<file path="config.mk">
export PLATFORM = ihp-sg13g2
export DESIGN_NAME = axi_uart_regs
export DESIGN_NICKNAME = d
export VERILOG_FILES = /design/src/rtl/axi_uart_regs.sv
export SDC_FILE = /design/constraint.sdc
export NUM_CORES = 1
export LEC_CHECK = 0
export ABC_CLOCK_PERIOD_IN_PS = 2000
export BUFFER_PORTS_ARGS = -buffer_cell sg13g2_buf_4
export CAP_MARGIN = 20
export CORE_AREA = 18 18 227 386
export DETAILED_ROUTE_END_ITERATION = 10
export DIE_AREA = 0 0 245 404
export PLACE_DENSITY = 0.68
export SETUP_SLACK_MARGIN = 0.4
export SYNTH_ARGS = -nofsm -noshare
export SYNTH_HDL_FRONTEND = slang
export SYNTH_SLANG_ARGS = --single-unit
</file>
<file path="constraint.sdc">
create_clock -name clk -period 2 [get_ports clk]
set_input_delay 0.6 -clock clk [delete_from_list [all_inputs] [get_ports clk]]
set_output_delay 0.6 -clock clk [all_outputs]
set_load 0.02 [all_outputs]
</file>
<file path="src/rtl/axi_uart_regs.sv">
// AXI4 slave register front-end for a UART: DATA/STATUS decode with TX and RX byte FIFOs.
// Optional sticky RX overrun flag in STATUS bit2, enabled by defining UART_OVERRUN_EN.
module axi_uart_regs #(
    parameter int TX_DEPTH = 16,
    parameter int RX_DEPTH = 16,
    parameter int ID_W     = 8
) (
    input  logic            clk,
    input  logic            rst_n,
    input  logic [ID_W-1:0] ar_id,
    input  logic [31:0]     ar_addr,
    input  logic [7:0]      ar_len,
    input  logic [2:0]      ar_size,
    input  logic [1:0]      ar_burst,
    input  logic            ar_valid,
    output logic            ar_ready,
    output logic [ID_W-1:0] r_id,
    output logic [31:0]     r_data,
    output logic [1:0]      r_resp,
    output logic            r_last,
    output logic            r_valid,
    input  logic            r_ready,
    input  logic [ID_W-1:0] aw_id,
    input  logic [31:0]     aw_addr,
    input  logic [7:0]      aw_len,
    input  logic [2:0]      aw_size,
    input  logic [1:0]      aw_burst,
    input  logic            aw_valid,
    output logic            aw_ready,
    input  logic [31:0]     w_data,
    input  logic [3:0]      w_strb,
    input  logic            w_last,
    input  logic            w_valid,
    output logic            w_ready,
    output logic [ID_W-1:0] b_id,
    output logic [1:0]      b_resp,
    output logic            b_valid,
    input  logic            b_ready,
    output logic [7:0]      tx_data,
    output logic            tx_valid,
    input  logic            tx_ready,
    input  logic [7:0]      rx_data,
    input  logic            rx_valid
);
    localparam int TX_AW = $clog2(TX_DEPTH);
    localparam int RX_AW = $clog2(RX_DEPTH);
    localparam logic [TX_AW:0] TX_FULL_CNT = TX_DEPTH[TX_AW:0];
    localparam logic [RX_AW:0] RX_FULL_CNT = RX_DEPTH[RX_AW:0];

    typedef enum logic [1:0] {R_IDLE, R_LOAD, R_DATA} r_state_e;
    typedef enum logic [1:0] {W_IDLE, W_DATA, W_RESP} w_state_e;

    logic [7:0]       tx_mem [TX_DEPTH];
    logic [7:0]       rx_mem [RX_DEPTH];
    logic [TX_AW-1:0] tx_wp_q, tx_wp_d, tx_rp_q, tx_rp_d;
    logic [RX_AW-1:0] rx_wp_q, rx_wp_d, rx_rp_q, rx_rp_d;
    logic [TX_AW:0]   tx_cnt_q, tx_cnt_d;
    logic [RX_AW:0]   rx_cnt_q, rx_cnt_d;
    logic             tx_push, tx_pop, tx_full, tx_empty;
    logic             rx_push, rx_pop, rx_full, rx_empty, rx_drop;

    r_state_e         r_state_q;
    w_state_e         w_state_q;
    logic             ar_ready_q, r_valid_q, r_last_q, r_stat_q, pop_pending_q;
    logic [31:0]      r_data_q;
    logic [ID_W-1:0]  r_id_q, b_id_q;
    logic [7:0]       r_len_q, r_cnt_q;
    logic             aw_ready_q, b_valid_q, w_stat_q;
    logic             overrun, stat_rd_hs;
    logic [31:0]      status_word;

    assign tx_full  = (tx_cnt_q == TX_FULL_CNT);
    assign tx_empty = (tx_cnt_q == '0);
    assign rx_full  = (rx_cnt_q == RX_FULL_CNT);
    assign rx_empty = (rx_cnt_q == '0);

    assign w_ready  = (w_state_q == W_DATA) && (w_stat_q || !tx_full);
    assign tx_push  = w_ready && w_valid && !w_stat_q && w_strb[0];
    assign tx_valid = !tx_empty;
    assign tx_data  = tx_mem[tx_rp_q];
    assign tx_pop   = tx_valid && tx_ready;

    // A full RX FIFO still accepts a byte when the read side frees a slot in the same cycle.
    assign rx_pop   = (r_state_q == R_DATA) && r_ready && pop_pending_q;
    assign rx_push  = rx_valid && (!rx_full || rx_pop);
    assign rx_drop  = rx_valid && rx_full && !rx_pop;

    assign stat_rd_hs  = (r_state_q == R_DATA) && r_ready && r_stat_q;
    assign status_word = {29'b0, overrun, !rx_empty, !tx_full};

    always_comb begin
        // NOTE: every always_comb output gets a default first, so no path can infer a latch.
        tx_wp_d  = tx_wp_q;
        tx_rp_d  = tx_rp_q;
        rx_wp_d  = rx_wp_q;
        rx_rp_d  = rx_rp_q;
        if (tx_push) tx_wp_d = tx_wp_q + 1'b1;
        if (tx_pop)  tx_rp_d = tx_rp_q + 1'b1;
        if (rx_push) rx_wp_d = rx_wp_q + 1'b1;
        if (rx_pop)  rx_rp_d = rx_rp_q + 1'b1;
        tx_cnt_d = tx_cnt_q + {{TX_AW{1'b0}}, tx_push} - {{TX_AW{1'b0}}, tx_pop};
        rx_cnt_d = rx_cnt_q + {{RX_AW{1'b0}}, rx_push} - {{RX_AW{1'b0}}, rx_pop};
    end

    always_ff @(posedge clk or negedge rst_n) begin
        if (!rst_n) begin
            tx_wp_q  <= '0;
            tx_rp_q  <= '0;
            tx_cnt_q <= '0;
            rx_wp_q  <= '0;
            rx_rp_q  <= '0;
            rx_cnt_q <= '0;
        end else begin
            tx_wp_q  <= tx_wp_d;
            tx_rp_q  <= tx_rp_d;
            tx_cnt_q <= tx_cnt_d;
            rx_wp_q  <= rx_wp_d;
            rx_rp_q  <= rx_rp_d;
            rx_cnt_q <= rx_cnt_d;
        end
    end

    // NOTE: FIFO storage is not reset; the counts and pointers alone define which entries are valid.
    always_ff @(posedge clk) begin
        if (tx_push) tx_mem[tx_wp_q] <= w_data[7:0];
        if (rx_push) rx_mem[rx_wp_q] <= rx_data;
    end

    always_ff @(posedge clk or negedge rst_n) begin
        if (!rst_n) begin
            r_state_q     <= R_IDLE;
            ar_ready_q    <= 1'b1;
            r_valid_q     <= 1'b0;
            r_last_q      <= 1'b0;
            r_data_q      <= '0;
            r_id_q        <= '0;
            r_len_q       <= '0;
            r_cnt_q       <= '0;
            r_stat_q      <= 1'b0;
            pop_pending_q <= 1'b0;
        end else begin
            case (r_state_q)
                R_IDLE: if (ar_valid) begin
                    ar_ready_q <= 1'b0;
                    r_id_q     <= ar_id;
                    r_len_q    <= ar_len;
                    r_stat_q   <= ar_addr[2];
                    r_cnt_q    <= '0;
                    r_state_q  <= R_LOAD;
                end
                R_LOAD: begin
                    r_data_q      <= r_stat_q ? status_word : (rx_empty ? 32'h0 : {24'h0, rx_mem[rx_rp_q]});
                    pop_pending_q <= !r_stat_q && !rx_empty;
                    r_last_q      <= (r_cnt_q == r_len_q);
                    r_valid_q     <= 1'b1;
                    r_state_q     <= R_DATA;
                end
                R_DATA: if (r_ready) begin
                    r_valid_q     <= 1'b0;
                    pop_pending_q <= 1'b0;
                    r_cnt_q       <= r_cnt_q + 8'd1;
                    if (r_last_q) begin
                        r_last_q   <= 1'b0;
                        ar_ready_q <= 1'b1;
                        r_state_q  <= R_IDLE;
                    end else begin
                        r_state_q  <= R_LOAD;
                    end
                end
                default: r_state_q <= R_IDLE;
            endcase
        end
    end

    always_ff @(posedge clk or negedge rst_n) begin
        if (!rst_n) begin
            w_state_q  <= W_IDLE;
            aw_ready_q <= 1'b1;
            b_valid_q  <= 1'b0;
            b_id_q     <= '0;
            w_stat_q   <= 1'b0;
        end else begin
            case (w_state_q)
                W_IDLE: if (aw_valid) begin
                    aw_ready_q <= 1'b0;
                    b_id_q     <= aw_id;
                    w_stat_q   <= aw_addr[2];
                    w_state_q  <= W_DATA;
                end
                W_DATA: if (w_valid && w_ready && w_last) begin
                    b_valid_q <= 1'b1;
                    w_state_q <= W_RESP;
                end
                W_RESP: if (b_ready) begin
                    b_valid_q  <= 1'b0;
                    aw_ready_q <= 1'b1;
                    w_state_q  <= W_IDLE;
                end
                default: w_state_q <= W_IDLE;
            endcase
        end
    end

`ifdef UART_OVERRUN_EN
    logic overrun_q, overrun_d;

    // Set wins over clear so a drop coincident with a STATUS read is never lost.
    always_comb begin
        overrun_d = overrun_q;
        if (stat_rd_hs) overrun_d = 1'b0;
        if (rx_drop)    overrun_d = 1'b1;
    end

    always_ff @(posedge clk or negedge rst_n) begin
        if (!rst_n) overrun_q <= 1'b0;
        else        overrun_q <= overrun_d;
    end

    assign overrun = overrun_q;
`else
    logic unused_ovf;
    assign unused_ovf = rx_drop ^ stat_rd_hs;
    assign overrun    = 1'b0;
`endif

    assign ar_ready = ar_ready_q;
    assign r_valid  = r_valid_q;
    assign r_last   = r_last_q;
    assign r_data   = r_data_q;
    assign r_id     = r_id_q;
    assign r_resp   = 2'b00;
    assign aw_ready = aw_ready_q;
    assign b_valid  = b_valid_q;
    assign b_id     = b_id_q;
    assign b_resp   = 2'b00;

    logic unused_in;
    assign unused_in = ^{ar_addr[31:3], ar_addr[1:0], ar_size, ar_burst, aw_addr[31:3], aw_addr[1:0],
                         aw_len, aw_size, aw_burst, w_data[31:8], w_strb[3:1]};
endmodule

</file>
==> flow_metrics.env, run 1 <==
export IMPL_cts_hold_buf=0
export IMPL_worst_pin_slew_ns=0.4403
export IMPL_drtIter0Drc=396
export IMPL_gp_congestion=0.5025
export IMPL_drv_fanout=0
export IMPL_layout_nets=1751
export IMPL_final_core_util=0.4558
export IMPL_final_seq_area_sq_um=16380
export IMPL_rsz0062_at_grt="true"
export IMPL_period_share=0.9529
export IMPL_avgSynthCellArea_sq_um=24.87
export IMPL_grt_ovfl_total=0
export IMPL_dp_hpwl_mm=40.57
export IMPL_cts_root_buffer="buf_16"
export IMPL_htreeDepth=3
export IMPL_via_per_inst=6.019
export IMPL_initial_core_util=0.3755
export IMPL_synthTopCellsByArea="dfrbpq_1 57%, mux2_1 18%, mux4_1 9.2%, buf_1 2.5%, xnor2_1 1.2%"
export IMPL_min_period_ns=1.906
export IMPL_synth_seq_area_share=0.5705
export IMPL_die_h_um=404
export IMPL_crit_family="multiplexers"
export IMPL_r2r_slack_ns=0.48
export IMPL_finalHoldViolations=0
export IMPL_portBuffers=91
export IMPL_drive_gt1_frac=0.1491
export IMPL_yosys_register_bits=334
export IMPL_wl_metal3_mm=19.38
export IMPL_grt_pass1_vias=10330
export IMPL_worst_path_most_repeated_cell="mux4_1"
export IMPL_min_path_cells=2
export IMPL_min_path_type="flip-flop to flip-flop"
export IMPL_ys_flop_type="dfrbpq_1"
export IMPL_synth_top_cell_by_area="dfrbpq_1"
export IMPL_end_kind="output pin"
export IMPL_finalMaxSlewViolations=0
export IMPL_min_to="b_valid"
export IMPL_required_ns=1.40
export IMPL_core_area_sq_um=76380
export IMPL_worstRegToRegCells=7
export IMPL_tritoncts="built"
export IMPL_path_clk_slew_ns=0.02
export IMPL_crit_slowest_cell="mux4_1"
export IMPL_critPathArrivalTime_ns=1.31
export IMPL_via_count=9606
export IMPL_io_pins=227
export IMPL_path_max_fanout=8
export IMPL_cellPowerDensity_nw_per_um2=735.9
export IMPL_fin_setup_tns_ns=0
export IMPL_die_w_um=245
export IMPL_vdd_drop_max_v=0.007460
export IMPL_status="finished, final reports clean"
export IMPL_synthCells=1153
export IMPL_insertedDiodeCount=0
export IMPL_yosys_warnings=1
export IMPL_cp_depth=6
export IMPL_clk_latency_ns=0.28
export IMPL_cts_buffer_depth=3
export IMPL_wl_metal4_mm=1.190
export IMPL_ys_types=37
export IMPL_syn_area_sq_um=28680
export IMPL_dr_pass1_iters=4
export IMPL_cts_inserted_buffers=51
export IMPL_nWellTaps=0
export IMPL_ant_nets=0
export IMPL_clock_sinks=334
export IMPL_regToRegEndpoint="rx_mem[7][0]"
export IMPL_wl_mm=52.65
export IMPL_antenna_found_initial=0
export IMPL_wl_metal2_mm=32.08
export IMPL_grt_pass1_wl_mm=79.45
export IMPL_reg2reg_from="r_state_q[1]"
export IMPL_pre_cts_ws_ns=-0.01412
export IMPL_synth_top_cell_area_share=0.5705
export IMPL_skew_ns=0.007044
export IMPL_fmax_ghz=0.5247
export IMPL_grt_usage=0.07015
export IMPL_worst_slack_ns=0.09419
export IMPL_rows=97
export IMPL_path_cells="buf_2 -> buf_8 -> buf_16 -> mux4_1 -> mux4_1 -> buf_4"
export IMPL_area_delta_synth_final_pct=21.39
export IMPL_multi_input_area_sq_um=10810
export IMPL_p_leak_nw=2850
export IMPL_path_buf_inv=4
export IMPL_worstHoldStart="b_valid"
export IMPL_slew_headroom=0.8244
export IMPL_detail_route_wl_per_cell_um=32.99
export IMPL_cpPeakStageDelay_ns=0.24
export IMPL_maxCapViolations=0
export IMPL_worstSetupPathType="flip-flop to output pin"
export IMPL_grt_max_degree=9
export IMPL_drcViolationCount=0
export IMPL_setup_viol=0
export IMPL_cp_start_kind="flip-flop"
export IMPL_final_fill_count=4234
export IMPL_die_area_sq_um=98980
## timing repair
action | 4_1_cts | 5_1_grt
setup buffers | 8 | 16
endpoints found under the setup margin | 16 | 123
pin swaps | 3 | 8
resized for setup | 21 | 33
## final cells by class
| cell class | instances | share of cell area |
|---|---|---|
| inverters | 21 | 0.003283 |
| clock buffers | 57 | 0.07427 |
| repair buffers | 252 | 0.08219 |
| tie cells | 284 | 0.05920 |
| flip-flops and latches | 334 | 0.4705 |
| clock inverters | 1 | 0.0002085 |
| multi-input cells | 647 | 0.3104 |
## layer usage
metal	GRT usage	share of wire
Metal4	0	0.023
Metal5	0	0
Metal2	0.1992	0.61
Metal3	0.09321	0.37
## how the worst max path moves through the flow
stage,from,endpoint,slack [ns]
global route,tx_rp_q[0],tx_data[1],-0.02
detailed placement,w_valid,tx_mem[0][0],-0.01
global placement,w_valid,tx_mem[0][0],-0.0005
CTS,tx_rp_q[0],tx_data[4],0.06
floorplan,rx_valid,rx_mem[0][0],0.40
finish,tx_rp_q[0],tx_data[6],0.09
## registers in the layout (all words and copies together), names as in the netlist
| register | cells |
|---|---|
| ar_ready | 1 |
| aw_ready | 1 |
| b_id | 8 |
| b_valid | 1 |
| pop_pending_q | 1 |
| r_cnt_q | 8 |
| r_data | 8 |
| r_id | 8 |
| r_last | 1 |
| r_len_q | 8 |
| r_stat_q | 1 |
| r_state_q | 2 |
| r_valid | 1 |
| rx_cnt_q | 5 |
| rx_mem | 128 |
| rx_rp_q | 4 |
| rx_wp_q | 4 |
| tx_cnt_q | 5 |
| tx_mem | 128 |
| tx_rp_q | 4 |
| tx_wp_q | 4 |
| w_stat_q | 1 |
| w_state_q | 2 |
## cells in the final DEF (no fill, tap or decap), types with 24 or more instances in the layout
master / synthesis / layout
buf_16: 1 / 60
tielo: 1 / 28
buf_2: 23 / 37
o21ai_1: 25 / 25
nand3_1: 34 / 34
xnor2_1: 24 / 24
buf_4: 18 / 97
tiehi: 1 / 256
nor2_1: 26 / 25
buf_1: 99 / 106
dfrbpq_1: 334 / 325
mux4_1: 69 / 69
nand2_1: 41 / 39
mux2_1: 290 / 290
## worst reg2reg max path, stage delays in order, from the launching register on
cell	delay, ns
dfrbpq_1	0.23
nor2b_2	0.17
and3_1	0.24
o21ai_1	0.17
buf_1	0.11
nor2_1	0.09
buf_1	0.19
mux2_1	0.20
## metrics by stage
step / std cells / area [sq um] / total power, mW / hold slack, ns
2_1_floorplan: 1435 / 30770 / 17.63 / 0.2733
3_3_place_gp: 1514 / 31770 / 19.08 / 0.2894
3_5_place_dp: 1514 / 31770 / 19.24 / 0.2955
4_1_cts: 1580 / 34520 / 25.57 / 0.3054
5_1_grt: 1596 / 34810 / 26.59 / 0.3182
6_report: 1596 / 34810 / 25.62 / 0.3008
## cell families (layout without fill, tap and decap cells)
kind of cell	count (synthesis)	in the layout	share of synthesized area
muxes	359	359	0.2751
DFF	334	334	0.5705
and+or+nand+nor	190	190	0.06124
buffers and inverters	170	331	0.05359
AOI/OAI and AO/OA	67	67	0.02332
xor gates and xnor gates	31	31	0.01569
other	2	284	0.0005061
## report_power, final
part / switching, mW / internal (mW)
registers: 1.07 / 12.4
clock network: 2.02 / 4.14
logic: 2.33 / 3.66
## Yosys cell counts, drive strengths merged, types with 6 or more instances
library cell	number
xnor2	24
mux4	69
nor2	29
nand2b	14
xor2	7
dfrbpq	334
buf	149
nor4	8
a21oi	20
nand2	42
a22oi	18
inv	21
nor3	15
nand4	6
mux2	290
o21ai	25
and2	10
nand3	34
nor2b	22
No activity file was read; power rests on OpenSTA's default activity.
==> run 2: changes to the inputs <==
CORE_AREA = 18 18 327 268   (was 18 18 227 386)
DIE_AREA = 0 0 345 286   (was 0 0 245 404)
==> flow_metrics.env, run 2 (synthesis results as in run 1) <==
export IMPL_final_common_cell="dfrbpq_1"
export IMPL_cellPowerDensity_nw_per_um2=737.3
export IMPL_grt_max_degree=9
export IMPL_portBuffers=91
export IMPL_die_area_sq_um=98670
export IMPL_min_period_ns=1.920
export IMPL_rsz0062_at_grt="true"
export IMPL_cts_hold_buf=0
export IMPL_insertedDiodeCount=0
export IMPL_fin_total_pwr_mw=25.53
export IMPL_ant_nets=0
export IMPL_wl_metal4_um=473
export IMPL_area_delta_synth_final_pct=20.75
export IMPL_largest_registers="rx_mem x128, tx_mem x128"
export IMPL_required_ns=1.40
export IMPL_path_clk_slew_ns=0.02
export IMPL_finalMaxSlewViolations=0
export IMPL_cts_buffer_depth=3
export IMPL_nWellTaps=0
export IMPL_period_share=0.9600
export IMPL_slew_headroom=0.8608
export IMPL_detail_route_wl_per_cell_um=31.27
export IMPL_clk_latency_ns=0.27
export IMPL_drive_gt1_frac=0.1508
export IMPL_finalHoldViolations=0
export IMPL_grt_pass1_vias=10090
export IMPL_setup_viol=0
export IMPL_layout_nets=1720
export IMPL_antenna_found_initial=0
export IMPL_worst_path_most_repeated_cell="buf_8"
export IMPL_grt_ovfl_total=0
export IMPL_fmax_ghz=0.5208
export IMPL_worst_pin_slew_ns=0.3490
export IMPL_status="finished, final reports clean"
export IMPL_skew_ns=0.005307
export IMPL_p_leak_nw=2844
export IMPL_critPathArrivalTime_ns=1.32
export IMPL_grt_pass1_wl_mm=73.81
export IMPL_combPwrFrac=0.232
export IMPL_end_kind="output pin"
export IMPL_pre_cts_ws_ns=0.1353
export IMPL_tritoncts="built"
export IMPL_cts_inserted_buffers=51
export IMPL_worst_slack_ns=0.07997
export IMPL_cpPeakStageDelay_ns=0.24
export IMPL_gp_congestion=0.4571
export IMPL_initial_core_util=0.3782
export IMPL_drcViolationCount=0
export IMPL_cts_root_buffer="buf_16"
export IMPL_dp_hpwl_mm=35.60
export IMPL_worstSetupPathType="flip-flop to output pin"
export IMPL_drtIter0Drc=339
export IMPL_wl_mm=48.94
export IMPL_grt_usage=0.06369
export IMPL_clock_sinks=334
export IMPL_die_h_um=286
export IMPL_die_w_um=345
export IMPL_internal_power_mw=20.23
export IMPL_seqPwrFrac=0.527
export IMPL_layout_common_cells="327 x dfrbpq_1, 290 x mux2_1, 256 x tiehi"
export IMPL_htreeDepth=3
export IMPL_min_path_type="flip-flop to flip-flop"
export IMPL_crit_slowest_cell="dfrbpq_2"
export IMPL_cp_start_kind="flip-flop"
export IMPL_drv_fanout=0
export IMPL_core_area_sq_um=75830
export IMPL_path_max_fanout=5
export IMPL_io_pins=227
export IMPL_via_count=9293
export IMPL_dr_pass1_iters=4
export IMPL_rows=65
export IMPL_pwr_share_clk=0.241
export IMPL_wl_metal3_mm=23.95
export IMPL_vdd_drop_max_v=0.01123
export IMPL_p_switching_mw=5.304
export IMPL_path_cells="buf_8 -> buf_8 -> mux4_1 -> a21oi_1 -> o21ai_1 -> buf_4"
export IMPL_via_per_inst=5.938
export IMPL_maxCapViolations=0
export IMPL_wl_metal2_mm=24.52
export IMPL_switching_share=0.2077
==> run 2: changes by cell type in the layout (fill, tap and decap cells not counted), moves of 2 or more <==
cell	delta
a21oi_1	-2
buf_2	-3
dfrbpq_1	+2
dfrbpq_2	-2
buf_1	-31
a21oi_2	+2
buf_8	+4
==> run 2: final timing paths <==
path,to,start,slack [ns],depth (start not counted)
setup / recovery,tx_data[0],tx_rp_q[0],0.08,6
hold / removal,aw_ready,aw_ready,0.29,2
setup reg to reg,tx_mem[10][7],tx_cnt_q[0],0.52,7
hold reg to reg,aw_ready,aw_ready,0.29,2
max in group asynchronous,b_id[6],rst_n,0.92,3
min in group asynchronous,rx_cnt_q[1],rst_n,0.53,1
==> run 2: per-stage QoR <==
stage	TNS (ns)	utilization	hold slack, ns	std cells	area, sq um
floorplan	0	-	0.2733	1435	30770
global placement	0	0.4178	0.2901	1495	31690
detailed placement	0	0.4178	0.2928	1495	31690
CTS	0	0.4535	0.3005	1557	34390
global route	-0.2448	0.4567	0.3184	1565	34630
finish	0	0.4567	0.2943	1565	34630
==> run 2: final cells by class <==
| class | instances | area [sq um] |
|---|---|---|
| clock inverter | 1 | 7.258 |
| tie | 284 | 2061 |
| timing repair buffer | 221 | 2689 |
| clock buffer | 57 | 2586 |
| inverter | 21 | 114.3 |
| multi-input combinational | 647 | 10800 |
| sequential | 334 | 16380 |
| fill | 4149 | 41200 |
==> run 2: timing repair <==
action | 4_1_cts | 5_1_grt
pin swaps | 4 | 8
setup buffers | 4 | 8
gates resized for setup | 15 | 21
endpoints found under the hold margin | 0 | 0
endpoints found under the setup margin | 10 | 92
==> run 2: power groups by stage <==
stage          Clock (mW)  Sequential (mW)  Combinational (mW)
2_1_floorplan           0             13.1                4.52
3_3_place_gp            0             13.4                5.59
3_5_place_dp            0             13.5                5.65
4_1_cts              6.24             13.4                5.76
5_1_grt              6.49             13.7                6.36
6_report             6.16             13.5                5.91
==> run 2: metal layers <==
layer | vias to the layer above | part of all wire | GRT usage
Metal1 | 4941 | - | -
Metal2 | 4290 | 0.50 | 0.1429
Metal3 | 62 | 0.49 | 0.1142
Metal4 | 0 | 0.0097 | 0
Metal5 | - | 0 | 0
==> run 2: critical path, delay by kind of cell, from the launching register on <==
kind	cells	cell delay, ns
buf+inv	3	0.34
compound gates	2	0.27
mux	1	0.19
flops	1	0.24
==> run 3: changes to the inputs <==
PLACE_DENSITY = 0.64   (was 0.68)
==> flow_metrics.env, run 3 (synthesis results as in run 1) <==
export IMPL_final_common_cell="dfrbpq_1"
export IMPL_io_pins=227
export IMPL_grt_pass1_wl_mm=74.93
export IMPL_insertedDiodeCount=0
export IMPL_grt_usage=0.06426
export IMPL_period_share=0.9492
export IMPL_vdd_drop_max_v=0.007905
export IMPL_place_inst=1506
export IMPL_p_leak_nw=2825
export IMPL_cp_start_kind="flip-flop"
export IMPL_finalHoldViolations=0
export IMPL_ant_nets=0
export IMPL_rows=65
export IMPL_via_per_inst=5.869
export IMPL_detail_route_wl_per_cell_um=30.89
export IMPL_dr_pass1_iters=4
export IMPL_drtIter0Drc=347
export IMPL_finalMaxSlewViolations=0
export IMPL_worst_slack_ns=0.1015
export IMPL_design_area_sq_um=34810
export IMPL_die_w_um=345
export IMPL_portBuffers=91
export IMPL_drcViolationCount=0
export IMPL_gp_congestion=0.4603
export IMPL_path_clk_slew_ns=0.02
export IMPL_nWellTaps=0
export IMPL_layout_common_cells="325 x dfrbpq_1, 290 x mux2_1, 256 x tiehi"
export IMPL_min_period_ns=1.898
export IMPL_slew_headroom=0.8252
export IMPL_grt_pass1_vias=10400
export IMPL_cts_inserted_buffers=51
export IMPL_critPathArrivalTime_ns=1.30
export IMPL_multi_input_area_sq_um=10800
export IMPL_htreeDepth=3
export IMPL_drive_gt1_frac=0.1438
export IMPL_worstSetupPathType="flip-flop to output pin"
export IMPL_final_fill_count=4167
export IMPL_core_area_sq_um=75830
export IMPL_instances_no_fill=1592
export IMPL_pre_cts_ws_ns=0.1763
export IMPL_drv_fanout=0
export IMPL_die_h_um=286
export IMPL_fmax_ghz=0.5267
export IMPL_grt_ovfl_total=0
export IMPL_wl_mm=49.18
export IMPL_cellPowerDensity_nw_per_um2=735.3
export IMPL_grt_max_degree=9
export IMPL_min_path_type="flip-flop to flip-flop"
export IMPL_area_delta_synth_final_pct=21.38
export IMPL_layout_nets=1747
export IMPL_dp_hpwl_mm=36.37
export IMPL_required_ns=1.40
export IMPL_status="finished, final reports clean"
export IMPL_path_max_fanout=8
export IMPL_maxCapViolations=0
export IMPL_clock_sinks=334
export IMPL_largest_registers="rx_mem x128, tx_mem x128"
export IMPL_placedInstanceArea_sq_um=31710
export IMPL_end_kind="output pin"
export IMPL_setup_viol=0
export IMPL_tritoncts="built"
export IMPL_cts_root_buffer="buf_16"
export IMPL_cts_buffer_depth=3
export IMPL_via_count=9343
export IMPL_rsz0062_at_grt="true"
export IMPL_fin_total_pwr_mw=25.60
export IMPL_skew_ns=0.006785
export IMPL_clk_latency_ns=0.27
export IMPL_initial_core_util=0.3782
export IMPL_worst_pin_slew_ns=0.4382
export IMPL_antenna_found_initial=0
export IMPL_die_area_sq_um=98670
export IMPL_final_seq_area_sq_um=16380
==> run 3: cell types whose count changed in the layout (fill, tap and decap cells not counted), sizes merged <==
| cell | delta |
|---|---|
| buf | +27 |
==> run 3: layer usage <==
metal	wire (um)	up-vias	share of wire	GRT usage
Metal5	1	-	0.000020	0
Metal1	-	5015	-	-
Metal4	752	2	0.015	0.0004277
Metal2	24190	4251	0.49	0.1438
Metal3	24240	75	0.49	0.1151
==> run 3: path summary, 6_finish.rpt <==
path / from / end / cells past startpoint / slack (ns)
setup / recovery: tx_rp_q[0] / tx_data[3] / 6 / 0.10
hold / removal: tx_cnt_q[3] / tx_cnt_q[3] / 1 / 0.29
setup reg to reg: tx_cnt_q[2] / tx_mem[0][0] / 8 / 0.52
hold reg to reg: tx_cnt_q[3] / tx_cnt_q[3] / 1 / 0.29
max in group asynchronous: rst_n / tx_wp_q[3] / 3 / 0.95
min in group asynchronous: rst_n / r_len_q[7] / 1 / 0.55
==> run 3: timing repair <==
action | CTS | global route
setup endpoints to repair | 10 | 102
setup buffers | 6 | 22
hold buffers | 0 | 0
gates resized for setup | 26 | 21
cloned | 0 | 0
pin swaps | 4 | 8
==> run 3: critical path: stages, from the launching register on <==
cell      delay (ns)
dfrbpq_2        0.22
buf_2           0.10
buf_8           0.07
buf_16          0.08
mux4_1          0.24
mux4_1          0.22
buf_4           0.10
==> run 3: final cells by class <==
cell class / count / share of cell area
flip-flops and latches: 334 / 0.4705
clock inverters: 1 / 0.0002085
repair buffers: 248 / 0.08219
tie cells: 284 / 0.05921
inverters: 21 / 0.003283
clock buffers: 57 / 0.07427
multi-input cells: 647 / 0.3104
==> run 3: stage by stage <==
stage,setup TNS (ns),util,hold WS (ns)
floorplan,0,-,0.2733
global placement,0,0.4182,0.2960
detailed placement,0,0.4182,0.2930
CTS,0,0.4556,0.3000
global route,-0.008393,0.4591,0.3067
finish,0,0.4591,0.2923
==> run 3: report_power, final <==
group          switching [mW]  internal (mW)  total, mW
Combinational            2.31           3.70       6.01
Clock                    2.01           4.14       6.15
Sequential               1.03           12.4       13.4
